The PDK used here is ASAP7 with modified .lib files: the timing, capacitance and power values were changed, while the .lef, .gds and wire RC files are unchanged. All results below are for the modified .lib, and differ from what the original PDK gives.

## config.mk

```make
export PLATFORM = asap7
export DESIGN_NAME = fifo_burst_wr
export DESIGN_NICKNAME = d
export VERILOG_FILES = /design/src/rtl/fifo_burst_wr.sv
export SDC_FILE = /design/constraint.sdc
export NUM_CORES = 1
export LEC_CHECK = 0
export BC_NLDM_LIB_FILES = /design/modified/asap7sc7p5t_AO_RVT_FF_nldm_211120.lib /design/modified/asap7sc7p5t_INVBUF_RVT_FF_nldm_220122.lib /design/modified/asap7sc7p5t_OA_RVT_FF_nldm_211120.lib /design/modified/asap7sc7p5t_SIMPLE_RVT_FF_nldm_211120.lib /design/modified/asap7sc7p5t_SEQ_RVT_FF_nldm_220123.lib
export BUFFER_PORTS_ARGS = -buffer_cell BUFx2_ASAP7_75t_R
export CAP_MARGIN = 20
export CORE_MARGIN = 0.5
export CORE_UTILIZATION = 45
export CORNER = BC
export DETAILED_ROUTE_END_ITERATION = 16
export PLACE_DENSITY = 0.74
export SETUP_SLACK_MARGIN = 5.0
export SKIP_LAST_GASP = 1
export SLEW_MARGIN = 20
export SYNTH_ARGS = -nofsm -noshare
export SYNTH_HDL_FRONTEND = slang
export SYNTH_SLANG_ARGS = --single-unit
```

## constraint.sdc

```tcl
# times in ps, capacitances in fF
create_clock -name sys_clk -period 400 [get_ports sys_clk]
set_clock_uncertainty 10 [all_clocks]
set_input_delay 40 -clock sys_clk [delete_from_list [all_inputs] [get_ports sys_clk]]
set_output_delay 40 -clock sys_clk [all_outputs]
set_load 3 [all_outputs]
```

## src/rtl/fifo_burst_wr.sv

```systemverilog
// rtl/fifo_burst_wr.sv - armed burst writer feeding a FIFO from a stream or an incrementing pattern
module fifo_burst_wr #(
   parameter int DATA_W      = 8,
   parameter int BURST_LEN   = 256,
   parameter int CNT_W       = 16,
   parameter int SETTLE_CYC  = 10,
   parameter int SYNC_STAGES = 2
) (
   input  logic              sys_clk,
   input  logic              sys_rst_n,
   input  logic              start,
   input  logic              abort,
   input  logic              mode,
   input  logic              almost_empty,
   input  logic              almost_full,
   input  logic              in_valid,
   input  logic [DATA_W-1:0] in_data,
   output logic              in_ready,
   output logic              fifo_wr_en,
   output logic [DATA_W-1:0] fifo_wr_data,
   output logic [CNT_W-1:0]  wr_cnt,
   output logic              busy,
   output logic              fifo_wr_ok
);

   localparam int               DLY_W    = (SETTLE_CYC > 1) ? $clog2(SETTLE_CYC) : 1;
   localparam logic [DLY_W-1:0] DLY_LAST = DLY_W'((SETTLE_CYC > 0) ? SETTLE_CYC - 1 : 0);
   localparam logic [CNT_W-1:0] CNT_LAST = CNT_W'(BURST_LEN);

   typedef enum logic [2:0] {
      S_IDLE,
      S_WAIT_EMPTY,
      S_SETTLE,
      S_WRITE,
      S_DONE
   } state_t;

   state_t                 state_q;
   logic                   mode_q;
   logic [SYNC_STAGES-1:0] ae_sync_q;
   logic [DLY_W-1:0]       dly_q;
   logic [DATA_W-1:0]      pat_q;
   logic [CNT_W-1:0]       wr_cnt_q;
   logic [CNT_W-1:0]       wr_cnt_d;
   logic                   wr_en_q;
   logic [DATA_W-1:0]      wr_data_q;
   logic                   wr_ok_q;
   logic                   in_write;
   logic                   accept;

   // abort masks the handshake in its own cycle so nothing is accepted while cancelling
   assign in_write = (state_q == S_WRITE) && !abort && !almost_full;
   assign accept   = in_write && (mode_q || in_valid);
   assign in_ready = in_write && !mode_q;
   assign wr_cnt_d = wr_cnt_q + 1'b1;

   always_ff @(posedge sys_clk) begin
      if (!sys_rst_n) begin
         ae_sync_q <= '0;
      end else begin
         ae_sync_q <= {ae_sync_q[SYNC_STAGES-2:0], almost_empty};
      end
   end

   always_ff @(posedge sys_clk) begin
      if (!sys_rst_n) begin
         state_q   <= S_IDLE;
         mode_q    <= 1'b0;
         dly_q     <= '0;
         pat_q     <= '0;
         wr_cnt_q  <= '0;
         wr_en_q   <= 1'b0;
         wr_data_q <= '0;
         wr_ok_q   <= 1'b0;
      end else begin
         wr_en_q <= accept;
         wr_ok_q <= 1'b0;
         if (accept) begin
            wr_data_q <= mode_q ? pat_q : in_data;
            wr_cnt_q  <= wr_cnt_d;
            pat_q     <= pat_q + 1'b1;
         end
         if (abort) begin
            state_q <= S_IDLE;
         end else begin
            case (state_q)
               S_IDLE: begin
                  if (start) begin
                     state_q  <= S_WAIT_EMPTY;
                     mode_q   <= mode;
                     wr_cnt_q <= '0;
                     pat_q    <= '0;
                  end
               end
               S_WAIT_EMPTY: begin
                  if (ae_sync_q[SYNC_STAGES-1]) begin
                     dly_q   <= '0;
                     state_q <= (SETTLE_CYC == 0) ? S_WRITE : S_SETTLE;
                  end
               end
               S_SETTLE: begin
                  if (dly_q == DLY_LAST) begin
                     state_q <= S_WRITE;
                  end else begin
                     dly_q <= dly_q + 1'b1;
                  end
               end
               S_WRITE: begin
                  if (accept && (wr_cnt_d == CNT_LAST)) begin
                     state_q <= S_DONE;
                     wr_ok_q <= 1'b1;
                  end
               end
               S_DONE:  state_q <= S_IDLE;
               default: state_q <= S_IDLE;
            endcase
         end
      end
   end

   assign busy         = (state_q != S_IDLE);
   assign fifo_wr_en   = wr_en_q;
   assign fifo_wr_data = wr_data_q;
   assign wr_cnt       = wr_cnt_q;
   assign fifo_wr_ok   = wr_ok_q;

endmodule

```

## asap7_excerpts/config.mk

```make
# Excerpt of asap7/config.mk
# The design's config.mk overrides what is set with ?=.
export DONT_USE_CELLS          = *x1p*_ASAP7* *xp*_ASAP7*
export DONT_USE_CELLS          += SDF* ICG*
export MIN_ROUTING_LAYER       ?= M2
export MIN_CLK_ROUTING_LAYER   ?= M4
export MAX_ROUTING_LAYER       ?= M7
```

## asap7_excerpts/tech.lef

```lef
# Excerpt of asap7/lef/asap7_tech_1x_201209.lef
LAYER M2
  TYPE ROUTING ;
  DIRECTION HORIZONTAL ;
  WIDTH 0.018 ;
  PITCH 0.045 0.036 ;
END M2
LAYER M3
  TYPE ROUTING ;
  DIRECTION VERTICAL ;
  PITCH 0.036 ;
  WIDTH 0.018 ;
END M3
LAYER M4
  TYPE ROUTING ;
  DIRECTION HORIZONTAL ;
  PITCH 0.048 ;
  WIDTH 0.024 ;
END M4
LAYER M5
  TYPE ROUTING ;
  DIRECTION VERTICAL ;
  PITCH 0.048 ;
  WIDTH 0.024 ;
END M5
LAYER M6
  TYPE ROUTING ;
  DIRECTION HORIZONTAL ;
  PITCH 0.064 ;
  WIDTH 0.032 ;
END M6
LAYER M7
  TYPE ROUTING ;
  DIRECTION VERTICAL ;
  PITCH 0.064 ;
  WIDTH 0.032 ;
  TYPE ROUTING ;
  DIRECTION VERTICAL ;
END M7
# Excerpt of asap7/lef/asap7sc7p5t_28_R_1x_220121a.lef
SITE asap7sc7p5t
  CLASS CORE ;
  SIZE 0.054 BY 0.270 ;
END asap7sc7p5t
```

## asap7_excerpts/setRC.tcl

```tcl
# Excerpt of asap7/setRC.tcl
# kohm/um and fF/um, for estimates until the routed wires are extracted.
set_layer_rc -layer M2 -resistance 4.62311E-02 -capacitance 1.84542E-01
set_layer_rc -layer M3 -resistance 3.63251E-02 -capacitance 1.53955E-01
set_layer_rc -layer M4 -resistance 2.03083E-02 -capacitance 1.89434E-01
set_layer_rc -layer M5 -resistance 1.93005E-02 -capacitance 1.71593E-01
set_layer_rc -layer M6 -resistance 1.18619E-02 -capacitance 1.76146E-01
set_layer_rc -layer M7 -resistance 1.25311E-02 -capacitance 1.47030E-01
set_wire_rc -signal -resistance 3.23151E-02 -capacitance 1.73323E-01
set_wire_rc -clock -resistance 5.13971E-02 -capacitance 1.44549E-01
```

## asap7_excerpts/modified/cells.lib

```liberty
/* modified .lib: these are not the original PDK's values */
/* Excerpt of the modified library that the flow read. It holds, for a selection of cell families,
   the type with the most total area after synthesis. It also covers part of the worst setup path
   after layout. Delay tables are given for some arcs of that path, cut to the rows and columns near
   its slews and loads. Where several tables fit an arc's edges, the slowest sets its delay; tables
   that set no delay on this path are left out. Further tables are examples, with their first few
   index points only. All files have the units and conditions of the first. Other cells, attributes
   and tables are omitted. */
/* /design/modified/asap7sc7p5t_AO_RVT_FF_nldm_211120.lib (modified) */
library (asap7sc7p5t_AO_RVT_FF_nldm_211120) {
  delay_model : table_lookup;
  capacitive_load_unit (1,ff);
  leakage_power_unit : "1pW";
  time_unit : "1ps";
  voltage_unit : "1V";
  nom_voltage : 0.77;
  lu_table_template (delay_template_7x7_x1) {
    variable_1 : input_net_transition;
    variable_2 : total_output_net_capacitance;
  }
  cell (AO21x1_ASAP7_75t_R) {
    area : 0.08748;
    leakage_power () {
      value : 127.123;
    }
    pin (Y) {
      direction : output;
      function : "(A1 * A2) + (B)";
    }
    pin (A1) {
      direction : input;
      capacitance : 0.818411;
    }
    pin (A2) {
      direction : input;
      capacitance : 0.837108;
    }
    pin (B) {
      direction : input;
      capacitance : 0.837491;
    }
  }
  cell (AO221x1_ASAP7_75t_R) {
    area : 0.1458;
    pin (Y) {
      direction : output;
      function : "(A1 * A2) + (B1 * B2) + (C)";
      timing () {
        related_pin : "A2";
        timing_sense : positive_unate;
        timing_type : combinational;
        when : "(A1 * B1 * !B2 * !C)";
        cell_fall (delay_template_7x7_x1) {
          index_1 ("20, 40");
          index_2 ("0.72, 1.44");
          values ( \
            "25.3858, 28.1104", \
            "28.3774, 31.1397" \
          );
        }
      }
    }
    pin (A1) {
      direction : input;
      capacitance : 0.692205;
    }
    pin (A2) {
      direction : input;
      capacitance : 0.64708;
    }
    pin (B1) {
      direction : input;
      capacitance : 0.752974;
    }
    pin (B2) {
      direction : input;
      capacitance : 0.709614;
    }
    pin (C) {
      direction : input;
      capacitance : 0.705424;
    }
  }
}
/* /design/modified/asap7sc7p5t_INVBUF_RVT_FF_nldm_220122.lib (modified) */
library (asap7sc7p5t_INVBUF_RVT_FF_nldm_211120) {
  lu_table_template (delay_template_7x7_x1) {
    variable_1 : input_net_transition;
    variable_2 : total_output_net_capacitance;
  }
  cell (BUFx2_ASAP7_75t_R) {
    area : 0.0729;
    leakage_power () {
      value : 133.947;
    }
    pin (Y) {
      direction : output;
      function : "A";
      timing () {
        related_pin : "A";
        timing_sense : positive_unate;
        timing_type : combinational;
        cell_rise (delay_template_7x7_x1) {
          index_1 ("5, 10");
          index_2 ("1.44, 2.88");
          values ( \
            "14.1163, 16.6604", \
            "15.8125, 18.3501" \
          );
        }
      }
    }
    pin (A) {
      direction : input;
      capacitance : 0.513567;
    }
  }
  cell (INVx1_ASAP7_75t_R) {
    area : 0.04374;
    leakage_power () {
      value : 37.8348;
    }
    pin (Y) {
      direction : output;
      function : "!A";
      timing () {
        related_pin : "A";
        timing_sense : negative_unate;
        timing_type : combinational;
        cell_rise (delay_template_7x7_x1) {
          index_1 ("5, 10");
          index_2 ("0.72, 1.44");
          values ( \
            "8.95762, 12.3636", \
            "11.5067, 15.264" \
          );
        }
      }
    }
    pin (A) {
      direction : input;
      capacitance : 0.752088;
    }
  }
}
/* /design/modified/asap7sc7p5t_OA_RVT_FF_nldm_211120.lib (modified) */
library (asap7sc7p5t_OA_RVT_FF_nldm_211120) {
  lu_table_template (delay_template_7x7_x1) {
    variable_1 : input_net_transition;
    variable_2 : total_output_net_capacitance;
  }
  cell (OA211x2_ASAP7_75t_R) {
    area : 0.11664;
    leakage_power () {
      value : 162.608;
    }
    pin (Y) {
      direction : output;
      function : "(A1 * B * C) + (A2 * B * C)";
      timing () {
        related_pin : "A1";
        timing_sense : positive_unate;
        timing_type : combinational;
        cell_rise (delay_template_7x7_x1) {
          index_1 ("5, 10");
          index_2 ("1.44, 2.88, 5.76");
          values ( \
            "20.9077, 24.023, 29.1682", \
            "22.441, 25.4529, 30.6229" \
          );
        }
      }
    }
    pin (A1) {
      direction : input;
      capacitance : 0.562813;
    }
    pin (A2) {
      direction : input;
      capacitance : 0.593236;
    }
    pin (B) {
      direction : input;
      capacitance : 0.454498;
    }
    pin (C) {
      direction : input;
      capacitance : 0.465151;
    }
  }
}
/* /design/modified/asap7sc7p5t_SIMPLE_RVT_FF_nldm_211120.lib (modified) */
library (asap7sc7p5t_SIMPLE_RVT_FF_nldm_250407) {
  lu_table_template (delay_template_7x7) {
    variable_1 : input_net_transition;
    variable_2 : total_output_net_capacitance;
  }
  power_lut_template (power_template_7x7) {
    variable_1 : input_transition_time;
    variable_2 : total_output_net_capacitance;
  }
  cell (AND2x2_ASAP7_75t_R) {
    area : 0.08748;
    cell_leakage_power : 79.5089;
    leakage_power () {
      value : 79.5089;
    }
    pin (Y) {
      direction : output;
      function : "(A * B)";
      timing () {
        related_pin : "A";
        timing_sense : positive_unate;
        timing_type : combinational;
        cell_rise (delay_template_7x7) {
          index_1 ("5, 10");
          index_2 ("1.44, 2.88, 5.76");
          values ( \
            "20.3771, 23.8663, 29.8851", \
            "21.7372, 25.2231, 31.234" \
          );
        }
      }
    }
    pin (A) {
      direction : input;
      capacitance : 0.616424;
    }
    pin (B) {
      direction : input;
      capacitance : 0.628942;
    }
  }
  cell (NAND2x1_ASAP7_75t_R) {
    area : 0.08748;
    cell_leakage_power : 102.232;
    leakage_power () {
      value : 102.232;
    }
    pin (Y) {
      direction : output;
      function : "(!A) + (!B)";
      timing () {
        related_pin : "A";
        timing_sense : negative_unate;
        timing_type : combinational;
        cell_rise (delay_template_7x7) {
          index_1 ("5, 10, 20");
          index_2 ("0.72, 1.44");
          values ( \
            "9.38348, 11.8062", \
            "11.3667, 13.8039", \
            "14.8761, 17.776" \
          );
        }
      }
    }
    pin (A) {
      direction : input;
      capacitance : 1.35951;
    }
    pin (B) {
      direction : input;
      capacitance : 1.36149;
    }
  }
  cell (NOR2x1_ASAP7_75t_R) {
    area : 0.08748;
    cell_leakage_power : 47.7078;
    leakage_power () {
      value : 47.7078;
    }
    pin (Y) {
      direction : output;
      function : "(!A * !B)";
      timing () {
        related_pin : "A";
        timing_sense : negative_unate;
        timing_type : combinational;
        cell_rise (delay_template_7x7) {
          index_1 ("10, 20, 40, 80");
          index_2 ("0.72, 1.44");
          values ( \
            "12.632, 15.7086", \
            "15.1101, 18.7782", \
            "18.4403, 22.9537", \
            "22.3152, 28.3521" \
          );
        }
      }
    }
    pin (A) {
      direction : input;
      capacitance : 1.06765;
    }
    pin (B) {
      direction : input;
      capacitance : 1.08211;
    }
  }
  cell (OR2x2_ASAP7_75t_R) {
    area : 0.08748;
    pin (Y) {
      direction : output;
      function : "(A) + (B)";
      timing () {
        related_pin : "A";
        timing_sense : positive_unate;
        timing_type : combinational;
        cell_fall (delay_template_7x7) {
          index_1 ("40, 80");
          index_2 ("5.76, 11.52, 23.04");
          values ( \
            "36.2722, 45.0475, 61.4506", \
            "42.5593, 51.5092, 68.0008" \
          );
        }
      }
    }
    pin (A) {
      direction : input;
      capacitance : 0.556895;
    }
    pin (B) {
      direction : input;
      capacitance : 0.554881;
    }
  }
  cell (OR3x1_ASAP7_75t_R) {
    area : 0.08748;
    cell_leakage_power : 51.6928;
    leakage_power () {
      value : 51.6928;
    }
    pin (Y) {
      direction : output;
      function : "(A) + (B) + (C)";
      internal_power () {
        related_pin : "C";
        rise_power (power_template_7x7) {
          index_1 ("5, 10, 20");
          index_2 ("0.72, 1.44, 2.88");
          values ( \
            "0.288057, 0.297483, 0.30522", \
            "0.280885, 0.288381, 0.29726", \
            "0.274159, 0.280862, 0.289123" \
          );
        }
      }
    }
    pin (A) {
      direction : input;
      capacitance : 0.634084;
    }
    pin (B) {
      direction : input;
      capacitance : 0.594791;
    }
    pin (C) {
      direction : input;
      capacitance : 0.62688;
    }
  }
  cell (XNOR2x2_ASAP7_75t_R) {
    area : 0.16038;
    cell_leakage_power : 180.607;
    leakage_power () {
      value : 180.607;
    }
    pin (Y) {
      direction : output;
      function : "(A * B) + (!A * !B)";
      timing () {
        related_pin : "A";
        timing_sense : non_unate;
        timing_type : combinational;
        cell_rise (delay_template_7x7) {
          index_1 ("5, 10, 20");
          index_2 ("1.44, 2.88, 5.76");
          values ( \
            "19.9059, 22.0826, 25.9906", \
            "21.0151, 23.197, 27.101", \
            "22.9564, 25.1355, 29.0496" \
          );
        }
      }
      internal_power () {
        related_pin : "B";
        rise_power (power_template_7x7) {
          index_1 ("5, 10");
          index_2 ("1.44, 2.88, 5.76");
          values ( \
            "1.4222, 1.44464, 1.46369", \
            "1.40861, 1.42971, 1.44993" \
          );
        }
      }
    }
    pin (A) {
      direction : input;
      capacitance : 1.42856;
    }
    pin (B) {
      direction : input;
      capacitance : 1.33893;
    }
  }
}
/* /design/modified/asap7sc7p5t_SEQ_RVT_FF_nldm_220123.lib (modified) */
library (asap7sc7p5t_SEQ_RVT_FF_nldm_220123) {
  lu_table_template (delay_template_7x7) {
    variable_1 : input_net_transition;
    variable_2 : total_output_net_capacitance;
  }
  power_lut_template (passive_power_template_7x1) {
    variable_1 : input_transition_time;
  }
  cell (DFFHQNx1_ASAP7_75t_R) {
    area : 0.2916;
    leakage_power () {
      value : 186.866;
    }
    pin (QN) {
      direction : output;
      function : "IQN";
      timing () {
        related_pin : "CLK";
        timing_sense : non_unate;
        timing_type : rising_edge;
        cell_fall (delay_template_7x7) {
          index_1 ("20, 40");
          index_2 ("2.88, 5.76, 11.52");
          values ( \
            "43.9727, 52.4801, 66.6816", \
            "47.7358, 56.243, 70.4345" \
          );
        }
      }
    }
    pin (CLK) {
      direction : input;
      capacitance : 0.615972;
      internal_power () {
        when : "(!D * !QN)";
        fall_power (passive_power_template_7x1) {
          index_1 ("5, 10, 20");
          values ( \
            "0.635046, 0.62992, 0.625358" \
          );
        }
      }
    }
    pin (D) {
      direction : input;
      capacitance : 0.733193;
    }
    ff (IQN,IQNN) {
      clocked_on : "CLK";
      next_state : "!D";
    }
  }
}
```

(results with the modified .lib)
# The excerpt's cells in the synthesized netlist
synth_cells_by_type:
  columns: ["lib_cell", "count", "area_um2"]
  rows:
  - ["DFFHQNx1", 44, 12.830]
  - ["XNOR2x2", 16, 2.566]
  - ["OR3x1", 27, 2.362]
  - ["INVx1", 38, 1.662]
  - ["OA211x2", 13, 1.516]
  - ["AND2x2", 16, 1.400]
  - ["AO21x1", 15, 1.312]
  - ["NOR2x1", 15, 1.312]
  - ["NAND2x1", 14, 1.225]
  - ["OR2x2", 12, 1.050]
  - ["BUFx2", 14, 1.021]
  - ["AO221x1", 1, 0.146]
  - ["other types (18)", 64, 7.042]
  - ["all cells", 289, 35.444]

# Cell delays on the worst setup path of the routed design
# With extracted wires. A load is pins plus wire; the timer also models wire resistance, so a delay can differ from the table's value at that load.
layout_launch:
  kind: "reg2reg"
  launch_clock_arrival_ps: 46.3
layout_arcs:
  columns: ["lib_cell", "pins", "edge_in_out", "input_wire_delay_ps", "input_slew_ps", "output_load_fF", "arc_delay_ps"]
  rows:
  - ["DFFHQNx1", "CLK -> QN", "rise -> fall", 0.0, 37.4, 4.18, 50.9]
  - ["OR5x1", "C -> Y", "fall -> fall", 0.3, 31.0, 9.43, 71.9]
  - ["OR2x2", "A -> Y", "fall -> fall", 1.4, 69.1, 6.54, 41.8]
  - ["OR4x1", "C -> Y", "fall -> fall", 0.4, 26.7, 2.17, 40.6]
  - ["AO221x1", "A2 -> Y", "fall -> fall", 0.2, 22.3, 0.63, 25.4]
  - ["OR5x1", "E -> Y", "fall -> fall", 0.1, 8.8, 2.59, 47.1]
  - ["NOR2x1", "A -> Y", "fall -> rise", 0.2, 26.0, 0.90, 17.1]
layout_path_end:
  t_arrival_ps: 343.8
  required_time_ps: 424.9
  setup_slack_ps: 81.0

(results with the modified .lib)
==> qor.log <==
qor: flow_run.drv_cap 0
qor: floorplanning.fp.coreArea 76.0 um2
qor: setup_path.timing.critical_path.to_type register
qor: setup_path.ff2ff_path_depth 6
qor: detailed_routing.final_antenna_net_count 0
qor: detailed_routing.first_iter_violations 65
qor: setup_path.critical_path_class register to register
qor: yosys.synth.ff_latch_count 44
qor: detailed_routing.num_vias 2493
qor: setup_path.critPathMaxFanout 11
qor: cells_and_area.multi_input_comb_area 19.2 um2
qor: hold_path.worst_hold_path.num_cells 2
qor: cts.cts-htree-levels 2
qor: placement.gp_congestion 0.520
qor: cells_and_area.seqCellArea 12.8 um2
qor: detailed_routing.routed_wirelength 606 um
qor: placement.port_buffers 43
qor: cts.cts_made_buffers 5
qor: setup_path.critical_path.reg2reg.startpoint wr_cnt[2]$_SDFF_PN0_
qor: floorplanning.die_width 9.87 um
qor: yosys.post_synthesis_instance_area 35.4 um2
qor: cts.ctsResizeCount 0
qor: floorplanning.die_h 9.87 um
qor: power.vdd.ir_drop.worst 1.77 mV
qor: cts.cts_max_path_buffers 2
qor: cells_and_area.post_layout_nonfiller_instances 388
qor: sta.drv_slew 0
qor: setup_path.worstPathArrival 344 ps
qor: setup_path.critical_path.reg2reg.endpoint fifo_wr_ok$_SDFF_PP0_
qor: setup_path.setup.reg_to_reg.worst_slack 81 ps
qor: cells_and_area.area_growth_syn_to_layout 12.6%
qor: cts.clk_root_buffer_cell BUFx2_ASAP7_75t_R
qor: setup_path.crit_required 425 ps
qor: hold_path.startpoint_of_the_tightest_hold_check_path mode
qor: cells_and_area.nNetsFinal 339
qor: placement.placed_cells 379
qor: cells_and_area.count_of_inserted_antenna_diode_cells 0
qor: sta.min_period_over_period 0.797
qor: detailed_routing.drt_drc_violations_left 0
qor: hold_path.hold_path_end mode_q$_SDFFE_PN0P_
qor: yosys.postSynth.asyncResetShare 0
qor: sta.final_period_minus_worst_setup_slack 319 ps
qor: detailed_routing.drt_pre_antenna_iters 3
qor: hold_path.min-delay-path-class input port to register
qor: cts.worst_skew_pair.late_latency 47 ps
qor: sta.timing_hold_violations_final 0
qor: yosys.synth_flop_cell DFFHQNx1_ASAP7_75t_R
qor: yosys.yosysUniqueCellTypes 30
qor: sta.timing.fmax 3.13 GHz
qor: setup_path.type_of_origin_of_the_critical_path register
qor: cts.cts_setup_buffers 0
qor: sta.fin_tns_setup 0 ps
qor: outcome.outcome completed
qor: sta.setup_viol 0
qor: cts.clk_transition_reported_paths 39 ps
qor: cells_and_area.num-fill-cells 409
qor: floorplanning.fp.dieArea 97.5 um2
qor: yosys.synthesis.instances 289
qor: floorplanning.fp-row-count 32
qor: yosys.yosysWarningCount 1
qor: grt.grt_pass1_wl 1.02 mm
qor: grt.groute.usage.overall 0.0790
qor: grt.grt_remaining_overflow 0
qor: sta.relSlewSlack 0.694
qor: cells_and_area.post_route_cells_drive_above_1_share 0.377
qor: power.p_leak 30.5 nW
qor: grt.grt_pass1_vias 2324
qor: placement.place.detailed.hpwl 454 um
qor: yosys.mappedNetlistNets 305
qor: detailed_routing.viasPerCell 6.43
qor: cts.tritoncts built
qor: cts.cts_num_sinks 44
qor: power.total_power_divided_by_cell_area 6990 mW/mm2
qor: floorplanning.ioPinCount 44
qor: yosys.synth_area_per_cell 0.123 um2
qor: grt.maximum_number_of_pins_on_one_net_before_global_route_repair 25
qor: sta.worst-slew-pin-transition 97.9 ps
qor: yosys.synth_sequential_area_ratio 0.362
qor: detailed_routing.average_detailed_routed_wire_length_per_instance 1.56 um
qor: sta.rsz0062_at_grt no
qor: floorplanning.initial_utilization 0.466
==> logic make-up (layout without fill, tap and decap cells) <==
kind of cell,after synthesis,in the layout,synth area share
simple gates,122,122,0.318
buf+inv,60,95,0.0954
compound gates,44,44,0.139
flops,44,44,0.362
xor+xnor,19,19,0.0860
==> state kept, by name, summed over array words and instances, names as in the netlist <==
signal and flops:
state_q 3, ae_sync_q 2, fifo_wr_ok 1, wr_cnt 16, fifo_wr_data 8, dly_q 4, pat_q 8, mode_q 1
fifo_wr_en 1
==> layout by cell type (no fill, tap or decap), drive strengths merged, types with 3 or more instances in the layout <==
master,netlist,final
NAND2,14,14
DFFHQN,44,44
XNOR2,16,16
AND4,5,5
INV,41,42
XOR2,3,3
AND2,16,16
OR5,5,5
AOI21,3,3
OR3,27,27
OA21,4,4
OR2,12,12
OA211,13,13
OR4,10,10
AO21,15,15
AND3,14,14
BUF,19,53
NOR2,15,15
OAI21,4,4
==> Yosys cell counts, drive strengths merged, types with 10 or more instances <==
library cell  instances  area share
INV                  41       0.052
AO21                 15       0.037
NOR2                 15       0.037
OR3                  27       0.067
AND2                 16       0.039
AND3                 14       0.035
NAND2                14       0.035
OA211                13       0.043
DFFHQN               44        0.36
XNOR2                16       0.072
OR4                  10       0.029
OR2                  12       0.030
BUF                  19       0.044
==> cell type report <==
cell class / count / area share
clock buffers: 7 / 0.0172
clock inverters: 1 / 0.00219
inverters: 41 / 0.0460
multi-input cells: 185 / 0.482
flip-flops and latches: 44 / 0.321
well taps: 64 / 0.0467
repair buffers: 46 / 0.0847
==> critical path, cell delays in order (launching register included) <==
cell and delay, ps:
DFFHQNx1_ASAP7_75t_R 51, OR5x1_ASAP7_75t_R 72, OR2x2_ASAP7_75t_R 42, OR4x1_ASAP7_75t_R 41, AO221x1_ASAP7_75t_R 25, OR5x1_ASAP7_75t_R 47
NOR2x1_ASAP7_75t_R 17
==> report_power, final <==
group	switching, mW	internal (mW)
registers	0.00158	0.145
logic	0.0167	0.00980
clock network	0.0620	0.0438
==> layer usage <==
layer  vias to the layer above  wire (um)  track usage
M1                        1033          -            -
M2                        1311        260        0.197
M3                         117        283        0.145
M4                          32         41       0.0207
M5                           0         20       0.0245
M6                           0          0            0
M7                           -          0            0
==> timing repair <==
item	4_1_cts	5_1_grt
endpoints found under the setup margin	0	0
hold buffers	1	0
hold endpoints to repair	1	0
==> worst max-delay path by stage <==
stage / start / end / slack (ps) / cells past startpoint
floorplan: state_q[2]$_SDFFE_PP0P_ / pat_q[7]$_SDFF_PN0_ / 118 / 7
global placement: wr_cnt[2]$_SDFF_PN0_ / fifo_wr_ok$_SDFF_PP0_ / 95 / 6
detailed placement: wr_cnt[2]$_SDFF_PN0_ / fifo_wr_ok$_SDFF_PP0_ / 91 / 6
CTS: wr_cnt[2]$_SDFF_PN0_ / fifo_wr_ok$_SDFF_PP0_ / 83 / 6
global route: wr_cnt[2]$_SDFF_PN0_ / fifo_wr_ok$_SDFF_PP0_ / 75 / 6
finish: wr_cnt[2]$_SDFF_PN0_ / fifo_wr_ok$_SDFF_PP0_ / 81 / 6
==> through the flow <==
step	setup slack (ps)	power (mW)	hold WS, ps	utilization	area [um2]
floorplan	118	0.174	37.2	-	35.4
global placement	95.2	0.178	43.7	0.514	39.1
detailed placement	90.7	0.178	44.6	0.514	39.1
CTS	82.7	0.279	5.98	0.525	39.9
global route	75.5	0.286	4.29	0.525	39.9
finish	81.0	0.279	5.73	0.525	39.9
No activity file was read; power rests on OpenSTA's default activity.
